File: config.mk
export PLATFORM = ihp-sg13g2
export DESIGN_NAME = uart_tx_arbiter
export DESIGN_NICKNAME = d
export VERILOG_FILES = /design/src/rtl/uart_tx_arbiter.sv
export SDC_FILE = /design/constraint.sdc
export NUM_CORES = 1
export LEC_CHECK = 0
export ABC_AREA = 1
export BUFFER_PORTS_ARGS = -buffer_cell sg13g2_buf_2
export CORE_MARGIN = 22
export CORE_UTILIZATION = 45
export CTS_BUF_LIST = sg13g2_buf_16
export DETAILED_ROUTE_END_ITERATION = 12
export HOLD_SLACK_MARGIN = 0.1
export PLACE_DENSITY = 0.79
export SLEW_MARGIN = 10
export SYNTH_ARGS = -nofsm -noshare
export SYNTH_HDL_FRONTEND = slang
export SYNTH_SLANG_ARGS = --single-unit
File: constraint.sdc
create_clock -name clk -period 3 [get_ports clk]
set_clock_uncertainty 0.2 [all_clocks]
set_input_delay 0.6 -clock clk [delete_from_list [all_inputs] [get_ports clk]]
set_output_delay 0.6 -clock clk [all_outputs]
set_load 0.03 [all_outputs]
File: src/rtl/uart_tx_arbiter.sv
// Round-robin arbiter sharing one UART sender between N_CLIENTS byte producers.
// Optional sender-handshake watchdog with ABORT state: define ARB_TIMEOUT_EN.
module uart_tx_arbiter #(
    parameter int N_CLIENTS      = 4,
    parameter int FRAME_CYCLES   = 220,
    parameter int TIMEOUT_CYCLES = 1023
) (
    input  logic                   clk,
    input  logic                   clr,
    input  logic [N_CLIENTS-1:0]   cli_req,
    input  logic [8*N_CLIENTS-1:0] cli_data,
    output logic [N_CLIENTS-1:0]   cli_ack,
    output logic                   snd_req,
    output logic [7:0]             snd_data,
    input  logic                   snd_ack,
    output logic                   busy,
    output logic [2:0]             owner,
    output logic                   err
);

    if (N_CLIENTS < 2 || N_CLIENTS > 8 || FRAME_CYCLES < 1 || TIMEOUT_CYCLES < 1) begin : g_bad_param
        $error("uart_tx_arbiter: illegal parameter value");
    end

`ifdef ARB_TIMEOUT_EN
    typedef enum logic [2:0] {IDLE, GRANT, SREQ, SREL, SEND, ABORT} state_t;
    localparam logic [15:0] WD_LIM = 16'(TIMEOUT_CYCLES - 1);
    logic [15:0] wd_cnt;
`else
    typedef enum logic [2:0] {IDLE, GRANT, SREQ, SREL, SEND} state_t;
    assign err = 1'b0;
`endif

    localparam logic [15:0] FRAME_LD = 16'(FRAME_CYCLES - 1);

    state_t      state;
    logic [2:0]  ptr;
    logic [15:0] frame_cnt;
    logic        found;
    logic [2:0]  sel;
    logic [N_CLIENTS-1:0] rot;

    function automatic logic [2:0] next_ptr(input logic [2:0] o);
        logic [3:0] s;
        s = {1'b0, o} + 4'd1;
        return (s == 4'(N_CLIENTS)) ? 3'd0 : s[2:0];
    endfunction

    // Rotate requests so bit 0 is the client at ptr; the lowest set bit wins.
    always_comb begin
        logic [3:0] s;
        rot   = N_CLIENTS'({cli_req, cli_req} >> ptr);
        found = 1'b0;
        sel   = 3'd0;
        s     = 4'd0;
        for (int k = N_CLIENTS - 1; k >= 0; k--) begin
            if (rot[k]) begin
                found = 1'b1;
                s     = {1'b0, ptr} + 4'(k);
                if (s >= 4'(N_CLIENTS)) s = s - 4'(N_CLIENTS);
                sel   = s[2:0];
            end
        end
    end

    assign busy = (state != IDLE);

    always_ff @(posedge clk or negedge clr) begin
        if (!clr) begin
            state     <= IDLE;
            cli_ack   <= '0;
            snd_req   <= 1'b0;
            snd_data  <= 8'h00;
            owner     <= 3'd0;
            ptr       <= 3'd0;
            frame_cnt <= 16'd0;
`ifdef ARB_TIMEOUT_EN
            wd_cnt    <= 16'd0;
            err       <= 1'b0;
`endif
        end else begin
            case (state)
                IDLE: if (found) begin
                    snd_data <= 8'(cli_data >> {sel, 3'b000});
                    owner    <= sel;
                    cli_ack  <= {{(N_CLIENTS-1){1'b0}}, 1'b1} << sel;
                    state    <= GRANT;
                end
                GRANT: if ((cli_req & cli_ack) == '0) begin
                    cli_ack <= '0;
                    snd_req <= 1'b1;
                    state   <= SREQ;
`ifdef ARB_TIMEOUT_EN
                    wd_cnt  <= 16'd0;
`endif
                end
                SREQ: if (snd_ack) begin
                    snd_req <= 1'b0;
                    state   <= SREL;
`ifdef ARB_TIMEOUT_EN
                    wd_cnt  <= 16'd0;
                end else if (wd_cnt >= WD_LIM) begin
                    snd_req <= 1'b0;
                    err     <= 1'b1;
                    state   <= ABORT;
                end else if (wd_cnt != 16'hFFFF) begin
                    wd_cnt  <= wd_cnt + 16'd1;
`endif
                end
                SREL: if (!snd_ack) begin
                    frame_cnt <= FRAME_LD;
                    state     <= SEND;
`ifdef ARB_TIMEOUT_EN
                end else if (wd_cnt >= WD_LIM) begin
                    snd_req <= 1'b0;
                    err     <= 1'b1;
                    state   <= ABORT;
                end else if (wd_cnt != 16'hFFFF) begin
                    wd_cnt  <= wd_cnt + 16'd1;
`endif
                end
                SEND: if (frame_cnt == 16'd0) begin
                    ptr   <= next_ptr(owner);
                    state <= IDLE;
                end else begin
                    frame_cnt <= frame_cnt - 16'd1;
                end
`ifdef ARB_TIMEOUT_EN
                // Byte is dropped; the next client gets the sender.
                ABORT: begin
                    ptr   <= next_ptr(owner);
                    state <= IDLE;
                end
`endif
                default: state <= IDLE;
            endcase
        end
    end

endmodule
Yosys cells after proc, flatten, opt, wreduce, memory -nomap -nowiden
Cells that the tools add are included.
Storage, ports and cells
  output and inout bits: 18
  word-level logic and storage cells: 76
  bits in registers: 38
  input port bits: 39
Operators by class
  reduce and logical (&&, ||, !) cells: 13
  add/sub/neg operators: 9
  multiplexer cells: 28
  $lt $le $gt $ge: 4
  shifts and indexed selects: 3
  equal/unequal tests: 11
  bitwise logic cells: 1
Operators by type and width (number)
  two-way mux 3 bit: 14
  two-way mux 16 bit: 2
  one-hot mux 16 bit (2 select lines): 1
  >> shifter 32 x 6 -> 8 bit: 1
  logical NOT 16 bit: 1
  subtractor 16 x 1 -> 16 bit (second input constant): 1
  one-hot mux 3 bit (5 select lines): 1
  >= comparator 4 x 3 -> 1 bit (second input constant): 3
  != test 2 bit (second input constant): 6
  subtractor 3 bit (second input constant): 4
  AND reduction 3 bit: 3
  adder 3 x 1 -> 4 bit (second input constant): 2
  adder 3 x 2 -> 4 bit (second input constant): 2
  two-way mux 4 bit: 2
  one-hot mux 4 bit (2 select lines): 1
  >> shifter 8 x 3 -> 4 bit: 1
  == test 3 x 2 -> 1 bit (second input constant): 2
  two-way mux 1 bit: 6
  nonzero test 2 bit: 3
  AND reduction 5 bit: 1
  AND 4 bit: 1
  == test 4 x 3 -> 1 bit (second input constant): 1
  logical NOT 4 bit: 1
  AND reduction 2 bit: 2
  other kinds (7): 7

Longest topological paths before layout
Gate-level depths: netlist of the first run.
  depth after elaboration: 10
  gate-level depth with buffers: 15
  depth with buffers taken out: 14

Least setup slack after synthesis of the first run
OpenSTA, ideal clock, no wires.
  kind: input to register
  start: input port cli_req[0]
  end: register snd_data[2]
  path slack: 1137 ps
  data required time: 2680 ps
  path buffers: 1
  setup time: 120 ps
  cell stages on the path: 11
  data arrival time: 1543 ps
  path through: nor2_1 -> nor3_1 -> nor2_1 -> nand2_1 -> a21oi_1 -> nor2_1 -> buf_1 -> nor2_2 -> a21oi_1 -> nor2b_1 -> nor2_1
On the way
  longest elaborated chain between the ends: 6
  elaborated cells on any way between the ends: 11
  classes of those cells: shift (2); mux (8); reduce/logical (1)
Ends and longest elaborated chain
  from (decl): line 10  | input logic [N_CLIENTS-1:0] cli_req,
  >> shifter 8 x 3 -> 4 bit (*): line 52  | rot = N_CLIENTS'({cli_req, cli_req} >> ptr);
  two-way mux 3 bit / two-way mux 1 bit (equally long branches) (4 in a row): line 57  | if (rot[k]) begin
  >> shifter 32 x 6 -> 8 bit / AND reduction 2 bit (equally long branches)
  to (signal assigned): line 84  | snd_data <= 8'(cli_data >> {sel, 3'b000});
  to (decl): line 14  | output logic [7:0] snd_data,
Every way passes the cells marked *; elsewhere a longest branch is shown, timed or not.
A chain may end at the register's enable or synchronous reset.

Final worst setup path of the first run
  start: register frame_cnt[0]
  end: register frame_cnt[4]
On the way
  longest elaborated chain between the ends: 3
  elaborated cells on any way between the ends: 6
  classes of those cells: add/sub (1); eq/ne (1); mux (2); reduce/logical (2)
Ends and longest elaborated chain
  from (decl): line 38  | logic [15:0] frame_cnt;
  from (signal assigned): line 126  | frame_cnt <= frame_cnt - 16'd1;
  subtractor 16 x 1 -> 16 bit / logical NOT 16 bit (equally long branches): line 126, 122
  two-way mux 16 bit / != test 2 bit (equally long branches)
  one-hot mux 16 bit (2 select lines) / AND reduction 3 bit (equally long branches)
Parallel ways exist; a longest one is shown, timed or not. The select of a mux whose other input is x is not followed.

==> results of run 1 <==
-- cells by family (layout without fill, tap and decap cells) --
logic type / count (synthesis) / count (layout) / share of synthesized area, %
buf+inv: 44 / 117 / 6.51
other cells: 1 / 2 / 0.175
flops: 36 / 36 / 42.4
xor+xnor: 3 / 3 / 1.05
simple gates: 212 / 212 / 42.1
compound gates: 35 / 35 / 7.77
-- synthesized netlist by cell type, drive strengths merged (2+ instances only) --
master,count,area [um^2]
nor2b,18,163
nand3,46,417
nand2b,9,81.6
buf,11,90.7
dfrbpq,36,1760
xnor2,2,29.0
nand4,4,43.5
nand2,85,631
inv,33,180
a21oi,22,200
nor3,9,96.2
nor2,39,290
o21ai,12,109
-- state kept, by name, indices dropped and copies added, names as in the netlist --
| signal | cells |
|---|---|
| cli_ack | 4 |
| owner | 2 |
| snd_data | 8 |
| frame_cnt | 16 |
| state | 3 |
| snd_req | 1 |
| ptr | 2 |
-- area by class of cell --
class | instances | share of cell area, %
multi-input cells | 250 | 41.3
flip-flops and latches | 36 | 34.4
repair buffers | 71 | 12.1
clock buffers | 9 | 7.97
inverters | 33 | 3.51
clock inverters | 4 | 0.425
tie cells | 2 | 0.283
-- layer usage --
| layer | global-route usage (%) | vias up | wire length (um) |
|---|---|---|---|
| Metal1 | - | 1247 | - |
| Metal2 | 17.7 | 1004 | 5230 |
| Metal3 | 8.69 | 44 | 3510 |
| Metal4 | 0.192 | 0 | 191 |
| Metal5 | 0 | - | 0 |
-- power breakdown --
part	total, mW	internal, mW	switching, mW
Sequential	0.655	0.648	0.00674
Combinational	0.0981	0.0396	0.0585
Clock	0.608	0.439	0.169
Total	1.36	1.13	0.234
-- how the worst min path moves through the flow --
stage                        from            end  slack, ns  cells past startpoint
floorplan           frame_cnt[15]  frame_cnt[15]       0.06                      2
global placement    frame_cnt[15]  frame_cnt[15]       0.08                      2
detailed placement        snd_req        snd_req       0.08                      2
CTS                 frame_cnt[13]  frame_cnt[13]       0.10                      2
global route          snd_data[4]    snd_data[4]       0.12                      2
finish                snd_data[2]    snd_data[2]       0.10                      2
-- timing repair --
action                                 4_1_cts  5_1_grt
endpoints found under the hold margin        1        0
hold buffers                                 1        0
resized for setup                            0        0
-- through the flow --
stage	worst slack, ns	hold slack (ns)	std cells	total power, mW	utilization (%)
finish	0.751	0.104	405	1.36	56.5
global route	0.568	0.121	405	1.40	56.5
CTS	0.783	0.102	405	1.37	56.5
detailed placement	0.724	0.0813	391	0.758	51.6
global placement	0.788	0.0763	391	0.756	51.6
floorplan	1.14	0.0623	332	0.709	-
-- worst reg2reg max path, stage by stage (launching register included) --
cell,delay [ns]
dfrbpq_1,0.22
nor2_2,0.09
nand4_1,0.28
nor3_2,0.18
nand3_1,0.29
nor3_2,0.23
nand3_1,0.13
nand2_2,0.09
nand2_2,0.12
buf_1,0.18
nand2_1,0.07
nand2_1,0.05
==> out/qor.yml, run 1 <==
slew_headroom_pct: 83.1
place_congestion: 0.488
status: "finished, final reports clean"
via_per_inst: 5.67
routedWlPerCell_um: 22.1
yosysSeqAreaShare_pct: 42.4
drt_first_pass_iters: 4
hold_class: "register to register"
grtUsageTotal_pct: 6.35
drtAntennaViolNets: 0
row_count: 25
drt_first_iter_violations: 140
grt_pass1_vias: 2312
fin_crit_ns: 2.25
grt_pass1_wl_um: 14100
crit_family: "simple AND/OR/NAND/NOR gates"
layout_commonest_cell: "nand2_1"
place_hpwl_um: 6880
cts_sinks: 36
r2r-end: "frame_cnt[4]"
cts_tree: "done"
critical_path_depth: 11
tightest_slew_ns: 0.424
diodes: 0
area_growth_syn_to_layout_pct: 23.3
h-tree-depth: 3
path_cells: "nor2_2, nand4_1, nor3_2, nand3_1, nor3_2, nand3_1, nand2_2, nand2_2, buf_1, nand2_1, nand2_1"
worst-r2r-cell-count: 11
criticalPathCategory: "register to register"
core_mm2: 0.00907
post-cts-setup-buffers: 0
cp_num_buf_inv: 1
cp-end-kind: "register"
drv_fanout: 0
cts-root-buf: "buf_16"
p_leak_nw: 274
portBuffers: 54
yosys_warnings: 1
design_area_mm2: 0.00512
ys.flop_type: "dfrbpq_1"
cp_max_fo: 8
drc_errors: 0
die-height_um: 140
cap_violations: 0
layout_common_cells: "81 x nand2_1, 54 x buf_2, 46 x nand3_1, 37 x nor2_1, 37 x inv_1"
clk_pin_slew_ns: 0.02
nNetsFinal: 442
period_share_pct: 75.0
grt_max_degree: 9
cts_max_path_buffers: 2
crit_path_max_incr_delay_ns: 0.29
globalRouteOverflowTotal: 0
cp_data_required_time_ns: 2.84
tns_ns: 0
cts-buffers-inserted: 9
seq_area_mm2: 0.00176
synth_cell_type_count: 23
startpoint: "frame_cnt[0]"
initial_core_util_pct: 45.8
wl_um: 8930
fill_cells: 534
r2r_slack_ns: 0.75
setup_viol: 0
multi_input_area_mm2: 0.00211
num_vias: 2295
postPlaceCellArea_mm2: 0.00468
worstSkewPairLatency_ns: 0.16
drive_gt1_share_pct: 17.5
synthCells: 331
synth_seq_cells: 36
slew_viol_final: 0
cp-endpoint: "frame_cnt[4]"
n_tap_cell: 0
cp-start-kind: "register"
rsz0062_at_grt: "no"
final_hold_viol_count: 0
antenna_found_initial: 0
die_w_um: 140
io_pins: 57
ir_drop_uv: 2400
design.die.area_mm2: 0.0196
syn_area_mm2: 0.00415
powerDensity_mw_per_mm2: 266
crit_slowest_cell: "nand3_1"
avgSynthCellArea_um2: 12.6
r2r_start: "frame_cnt[0]"
max_freq_mhz: 445
cp.arrival_ns: 2.09
Power figures use the tool's default switching activity.
==> run 2, diff against run 1 <==
--- a/config.mk
+++ b/config.mk
@@ -5,14 +5,14 @@
 export SDC_FILE = /design/constraint.sdc
 export NUM_CORES = 1
 export LEC_CHECK = 0
-export ABC_AREA = 1
+export ABC_AREA = 0
 export BUFFER_PORTS_ARGS = -buffer_cell sg13g2_buf_2
 export CORE_MARGIN = 22
 export CORE_UTILIZATION = 45
 export CTS_BUF_LIST = sg13g2_buf_16
 export DETAILED_ROUTE_END_ITERATION = 12
 export HOLD_SLACK_MARGIN = 0.1
-export PLACE_DENSITY = 0.79
+export PLACE_DENSITY = 0.82
 export SLEW_MARGIN = 10
 export SYNTH_ARGS = -nofsm -noshare
 export SYNTH_HDL_FRONTEND = slang
==> constraint.sdc (replaced) <==
create_clock -name clk -period 1.9 [get_ports clk]
set_clock_uncertainty 0.2 [all_clocks]
set_input_delay 0.38 -clock clk [delete_from_list [all_inputs] [get_ports clk]]
set_output_delay 0.38 -clock clk [all_outputs]
set_load 0.03 [all_outputs]
==> out/qor.yml, run 2 <==
status: "finished, final reports clean"
cp_num_buf_inv: 1
largest_reg_flops: 16
grtUsageTotal_pct: 6.00
syn_area_mm2: 0.00390
tns_ns: 0
avgSynthCellArea_um2: 15.5
cts-root-buf: "buf_16"
cts_tree: "done"
routedWlPerCell_um: 24.7
ys.flop_type: "dfrbpq_1"
rsz0062_at_grt: "no"
area_growth_syn_to_layout_pct: 24.8
tightest_slew_ns: 0.369
cp_data_required_time_ns: 1.74
cts-buffers-inserted: 9
die_w_um: 137
final_hold_viol_count: 0
n_tap_cell: 0
slew_headroom_pct: 85.3
io_pins: 57
fill_cells: 455
grt_pass1_vias: 2046
ir_drop_uv: 7270
design.die.area_mm2: 0.0188
row_count: 24
cp_max_fo: 8
initial_core_util_pct: 46.4
powerDensity_mw_per_mm2: 433
synth_seq_cells: 36
top_register: "frame_cnt"
holdCritStartpoint: "cli_ack[2]"
synthTopCellsByArea: "dfrbpq_1 45%, o21ai_1 7.2%, a21o_1 5.2%"
period_share_pct: 86.8
layout_commonest_cell: "buf_2"
place_congestion: 0.494
slew_viol_final: 0
cp-start-kind: "register"
diodes: 0
place_hpwl_um: 6490
drc_errors: 0
r2r_slack_ns: 0.25
max_freq_mhz: 606
hold_class: "register to register"
synth_common_cells: "36 x dfrbpq_1, 31 x o21ai_1, 23 x nand2_1, 17 x nor2_1"
p_leak_nw: 254
num_vias: 2051
globalRouteOverflowTotal: 0
cts_sinks: 36
drive_gt1_share_pct: 22.6
r2r-end: "frame_cnt[0]"
die-height_um: 137
setup_viol: 0
hold_depth: 2
via_per_inst: 6.25
criticalPathCategory: "register to register"
crit_path_max_incr_delay_ns: 0.35
drv_fanout: 0
portBuffers: 54
crit_slowest_cell: "nor4_2"
yosys_warnings: 1
crit_family: "simple AND/OR/NAND/NOR gates"
cts_max_path_buffers: 2
worstSkewPairLatency_ns: 0.16
pre_cts_ws_ns: 0.174
critical_path_depth: 6
core_mm2: 0.00840
post_cts_resized: 0
top_regs: "frame_cnt: 16 flops, snd_data: 8 flops, cli_ack: 4 flops"
drt_first_pass_iters: 4
setup_slack_ns: 0.250
grt_pass1_wl_um: 12900
grt_max_degree: 9
drtAntennaViolNets: 0
layout_common_cells: "55 x buf_2, 36 x dfrbpq_1, 31 x o21ai_1, 23 x nand2_1, 21 x buf_1"
r2r_start: "frame_cnt[0]"
synth.most_common_cell: "dfrbpq_1"
synth_cell_type_count: 35
nNetsFinal: 365
cp.arrival_ns: 1.49
h-tree-depth: 3
synthCells: 252
cap_violations: 0
cp-end-kind: "register"
path_cells: "or4_1, nor4_2, a21o_1, and2_2, inv_2, mux2_1"
fin_crit_ns: 1.65
hold_end: "cli_ack[2]"
synth_top_area_cell: "dfrbpq_1"
clk_pin_slew_ns: 0.02
yosysSeqAreaShare_pct: 45.2
antenna_found_initial: 0
synth.top_cell.area_share_pct: 45.2
drt_first_iter_violations: 125
wl_um: 8100
worst-r2r-cell-count: 6
[run 2: cell count changes in the layout (fill, tap and decap cells not counted), moves of 6 or more]
cell,change
a221oi_1,+12
a21o_1,+16
a21oi_1,-7
nand2_1,-58
nor2b_1,-13
nand3_1,-43
a22oi_1,+9
o21ai_1,+19
mux2_1,+6
nor2_1,-20
inv_1,-17
[run 2: through the flow]
stage	hold slack (ns)	instances	power (mW)	area, um^2	util [%]
after global routing	0.120	328	2.16	4870	57.9
after global placement	0.0863	314	1.18	4420	52.6
after floorplan	0.0682	253	1.11	3910	-
after detailed placement	0.0887	314	1.18	4420	52.6
after CTS	0.102	328	2.12	4870	57.9
final	0.102	328	2.11	4870	57.9
[run 2: worst min-delay path: stages, from the launching register on]
cell and delay (ns):
dfrbpq_1 0.19, nand2_1 0.04, o21ai_1 0.04
[run 2: worst max-delay path by stage]
stage	start	endpoint
4_1_cts	frame_cnt[0]	frame_cnt[0]
3_3_place_gp	cli_req[3]	snd_data[3]
5_1_grt	frame_cnt[0]	frame_cnt[0]
6_report	frame_cnt[0]	frame_cnt[0]
2_1_floorplan	cli_req[0]	snd_data[2]
3_5_place_dp	cli_req[3]	snd_data[0]
[run 2: repair_timing]
action	4_1_cts	5_1_grt
hold endpoints to repair	1	0
setup buffers	0	0
endpoints found under the setup margin	0	0
hold buffers	1	0
[run 2: kinds of logic after synthesis]
kind of cell | synth area share (%)
compound gates | 23.2
xor+xnor | 0.744
simple gates | 21.9
other cells | 0.186
mux | 2.79
flops | 45.2
buf+inv | 5.95
[run 2: report_power, final]
group	total [mW]	switching, mW	internal, mW
Sequential	1.03	0.00954	1.02
Clock	0.935	0.242	0.692
Combinational	0.144	0.0841	0.0602
Total	2.11	0.336	1.77
[run 2: area by class of cell]
type                    count  area [um^2]  area share (%)
multi-input cells         183         1900            39.0
flip-flops and latches     36         1760            36.2
repair buffers             77          668            13.7
clock buffers               9          408            8.39
inverters                  17         94.3            1.94
clock inverters             4         21.8           0.447
tie cells                   2         14.5           0.298
[run 2: layer usage]
metal   GRT usage, %  vias up  wire length (um)
Metal5             0        -                17
Metal4             0        2               259
Metal3          8.40       57              3090
Metal2          16.7      914              4730
Metal1             -     1078                 -
==> run 3, diff against run 2 <==
--- a/config.mk
+++ b/config.mk
@@ -6,14 +6,14 @@
 export NUM_CORES = 1
 export LEC_CHECK = 0
 export ABC_AREA = 0
-export BUFFER_PORTS_ARGS = -buffer_cell sg13g2_buf_2
 export CORE_MARGIN = 22
 export CORE_UTILIZATION = 45
 export CTS_BUF_LIST = sg13g2_buf_16
 export DETAILED_ROUTE_END_ITERATION = 12
+export DONT_BUFFER_PORTS = 1
 export HOLD_SLACK_MARGIN = 0.1
-export PLACE_DENSITY = 0.82
-export SLEW_MARGIN = 10
+export PLACE_DENSITY = 0.74
+export SLEW_MARGIN = 15
 export SYNTH_ARGS = -nofsm -noshare
 export SYNTH_HDL_FRONTEND = slang
 export SYNTH_SLANG_ARGS = --single-unit
==> out/qor.yml, run 3 (synthesis results as in run 2) <==
diodes: 0
worst-r2r-cell-count: 6
final_hold_viol_count: 0
drc_errors: 0
slew_headroom_pct: 85.4
largest_reg_flops: 16
hold_class: "register to register"
cp.arrival_ns: 1.48
nNetsFinal: 303
cp-end-kind: "register"
grt_pass1_vias: 1801
cts_sinks: 36
hold_end: "frame_cnt[13]"
tns_ns: 0
r2r_start: "frame_cnt[0]"
r2r-end: "frame_cnt[0]"
fin_util_pct: 51.5
p_leak_nw: 282
core_mm2: 0.00840
place_congestion: 0.495
initial_core_util_pct: 46.4
place_hpwl_um: 5880
r2r_slack_ns: 0.26
seqPwrFrac_pct: 51.3
top_register: "frame_cnt"
drive_gt1_share_pct: 7.14
cp_max_fo: 8
cts-buffers-inserted: 9
period_share_pct: 86.2
drv_fanout: 0
fin_crit_ns: 1.64
power_frac_comb_pct: 2.8
via_per_inst: 6.93
design.die.area_mm2: 0.0188
setup_viol: 0
top_regs: "frame_cnt: 16 flops, snd_data: 8 flops, cli_ack: 4 flops"
die_w_um: 137
grt_pass1_wl_um: 11800
cts_tree: "done"
die-height_um: 137
ir_drop_uv: 6380
drtAntennaViolNets: 0
p_total_mw: 2.06
cap_violations: 0
cp_data_required_time_ns: 1.74
io_pins: 57
grt_max_degree: 37
cp-start-kind: "register"
layout_commonest_cell: "dfrbpq_1"
layout_common_cells: "36 x dfrbpq_1, 31 x o21ai_1, 23 x nand2_1, 20 x inv_1, 17 x nor2_1"
startpoint: "frame_cnt[0]"
n_tap_cell: 0
clk_pin_slew_ns: 0.02
drt_first_iter_violations: 96
portBuffers: 0
clockPowerShare_pct: 46.0
routedWlPerCell_um: 28.2
row_count: 24
tightest_slew_ns: 0.367
max_freq_mhz: 610
wl_um: 7500
cts-root-buf: "buf_16"
worstSkewPairLatency_ns: 0.16
globalRouteOverflowTotal: 0
rsz0062_at_grt: "no"
criticalPathCategory: "register to register"
p_int_mw: 1.74
slew_viol_final: 0
h-tree-depth: 3
powerDensity_mw_per_mm2: 477
drt_first_pass_iters: 4
antenna_found_initial: 0
grtUsageTotal_pct: 5.58
num_vias: 1843
swShare_pct: 15.7
holdCritStartpoint: "frame_cnt[13]"
post-cts-setup-buffers: 0
switchingPower_mw: 0.324
area_growth_syn_to_layout_pct: 10.9
cts_max_path_buffers: 2
status: "finished, final reports clean"
hold_depth: 2
==> run 3: changes by cell type in the layout (fill, tap and decap cells not counted), sizes merged <==
cell	delta
buf	-63
dlygate4sd3	+1
==> run 3: routing by layer <==
| layer | part of all wire [%] | GRT usage [%] | wire (um) | vias up |
|---|---|---|---|---|
| Metal1 | - | - | - | 951 |
| Metal2 | 57 | 15.1 | 4270 | 855 |
| Metal3 | 40 | 8.04 | 3030 | 37 |
| Metal4 | 2.7 | 0.147 | 199 | 0 |
| Metal5 | 0 | 0 | 0 | - |
==> run 3: area by class of cell <==
cell class              instances  area (um^2)
tie cells                       2         14.5
fillers                       478         4080
multi-input cells             183         1900
flip-flops and latches         36         1760
clock buffers                   9          408
repair buffers                 15          127
clock inverters                 4         21.8
inverters                      17         94.3
==> run 3: worst max path at each step <==
stage	endpoint	slack, ns	depth (start not counted)
floorplan	snd_data[2]	0.39	6
global placement	snd_data[0]	0.25	6
detailed placement	snd_data[3]	0.24	6
CTS	frame_cnt[0]	0.28	6
global route	snd_data[6]	0.15	6
finish	frame_cnt[0]	0.26	6
==> run 3: power by group through the flow <==
stage          Clock (mW)  Combinational (mW)  Sequential (mW)
3_5_place_dp            0              0.0559             1.07
5_1_grt             0.984              0.0637             1.06
6_report            0.948              0.0569             1.06
3_3_place_gp            0              0.0555             1.07
4_1_cts             0.958              0.0562             1.06
2_1_floorplan           0              0.0482             1.06
==> run 3: worst max-delay path, stage by stage (launching register included) <==
cell	delay, ns
dfrbpq_1	0.22
or4_1	0.33
nor4_2	0.34
a21o_1	0.19
and2_2	0.11
inv_2	0.03
mux2_1	0.10
==> run 3: stage by stage <==
stage                     setup slack, ns  cells  area [um^2]  hold WS, ns
final                               0.261    266         4330        0.102
after global routing                0.155    266         4330        0.119
after CTS                           0.279    266         4330        0.103
after detailed placement            0.236    251         3860       0.0904
after global placement              0.248    251         3860       0.0856
after floorplan                     0.386    253         3910       0.0682
==> run 3: what timing repair did <==
action	in CTS	in global routing
gates resized for setup	0	0
hold buffers	2	0
hold endpoints to repair	2	0
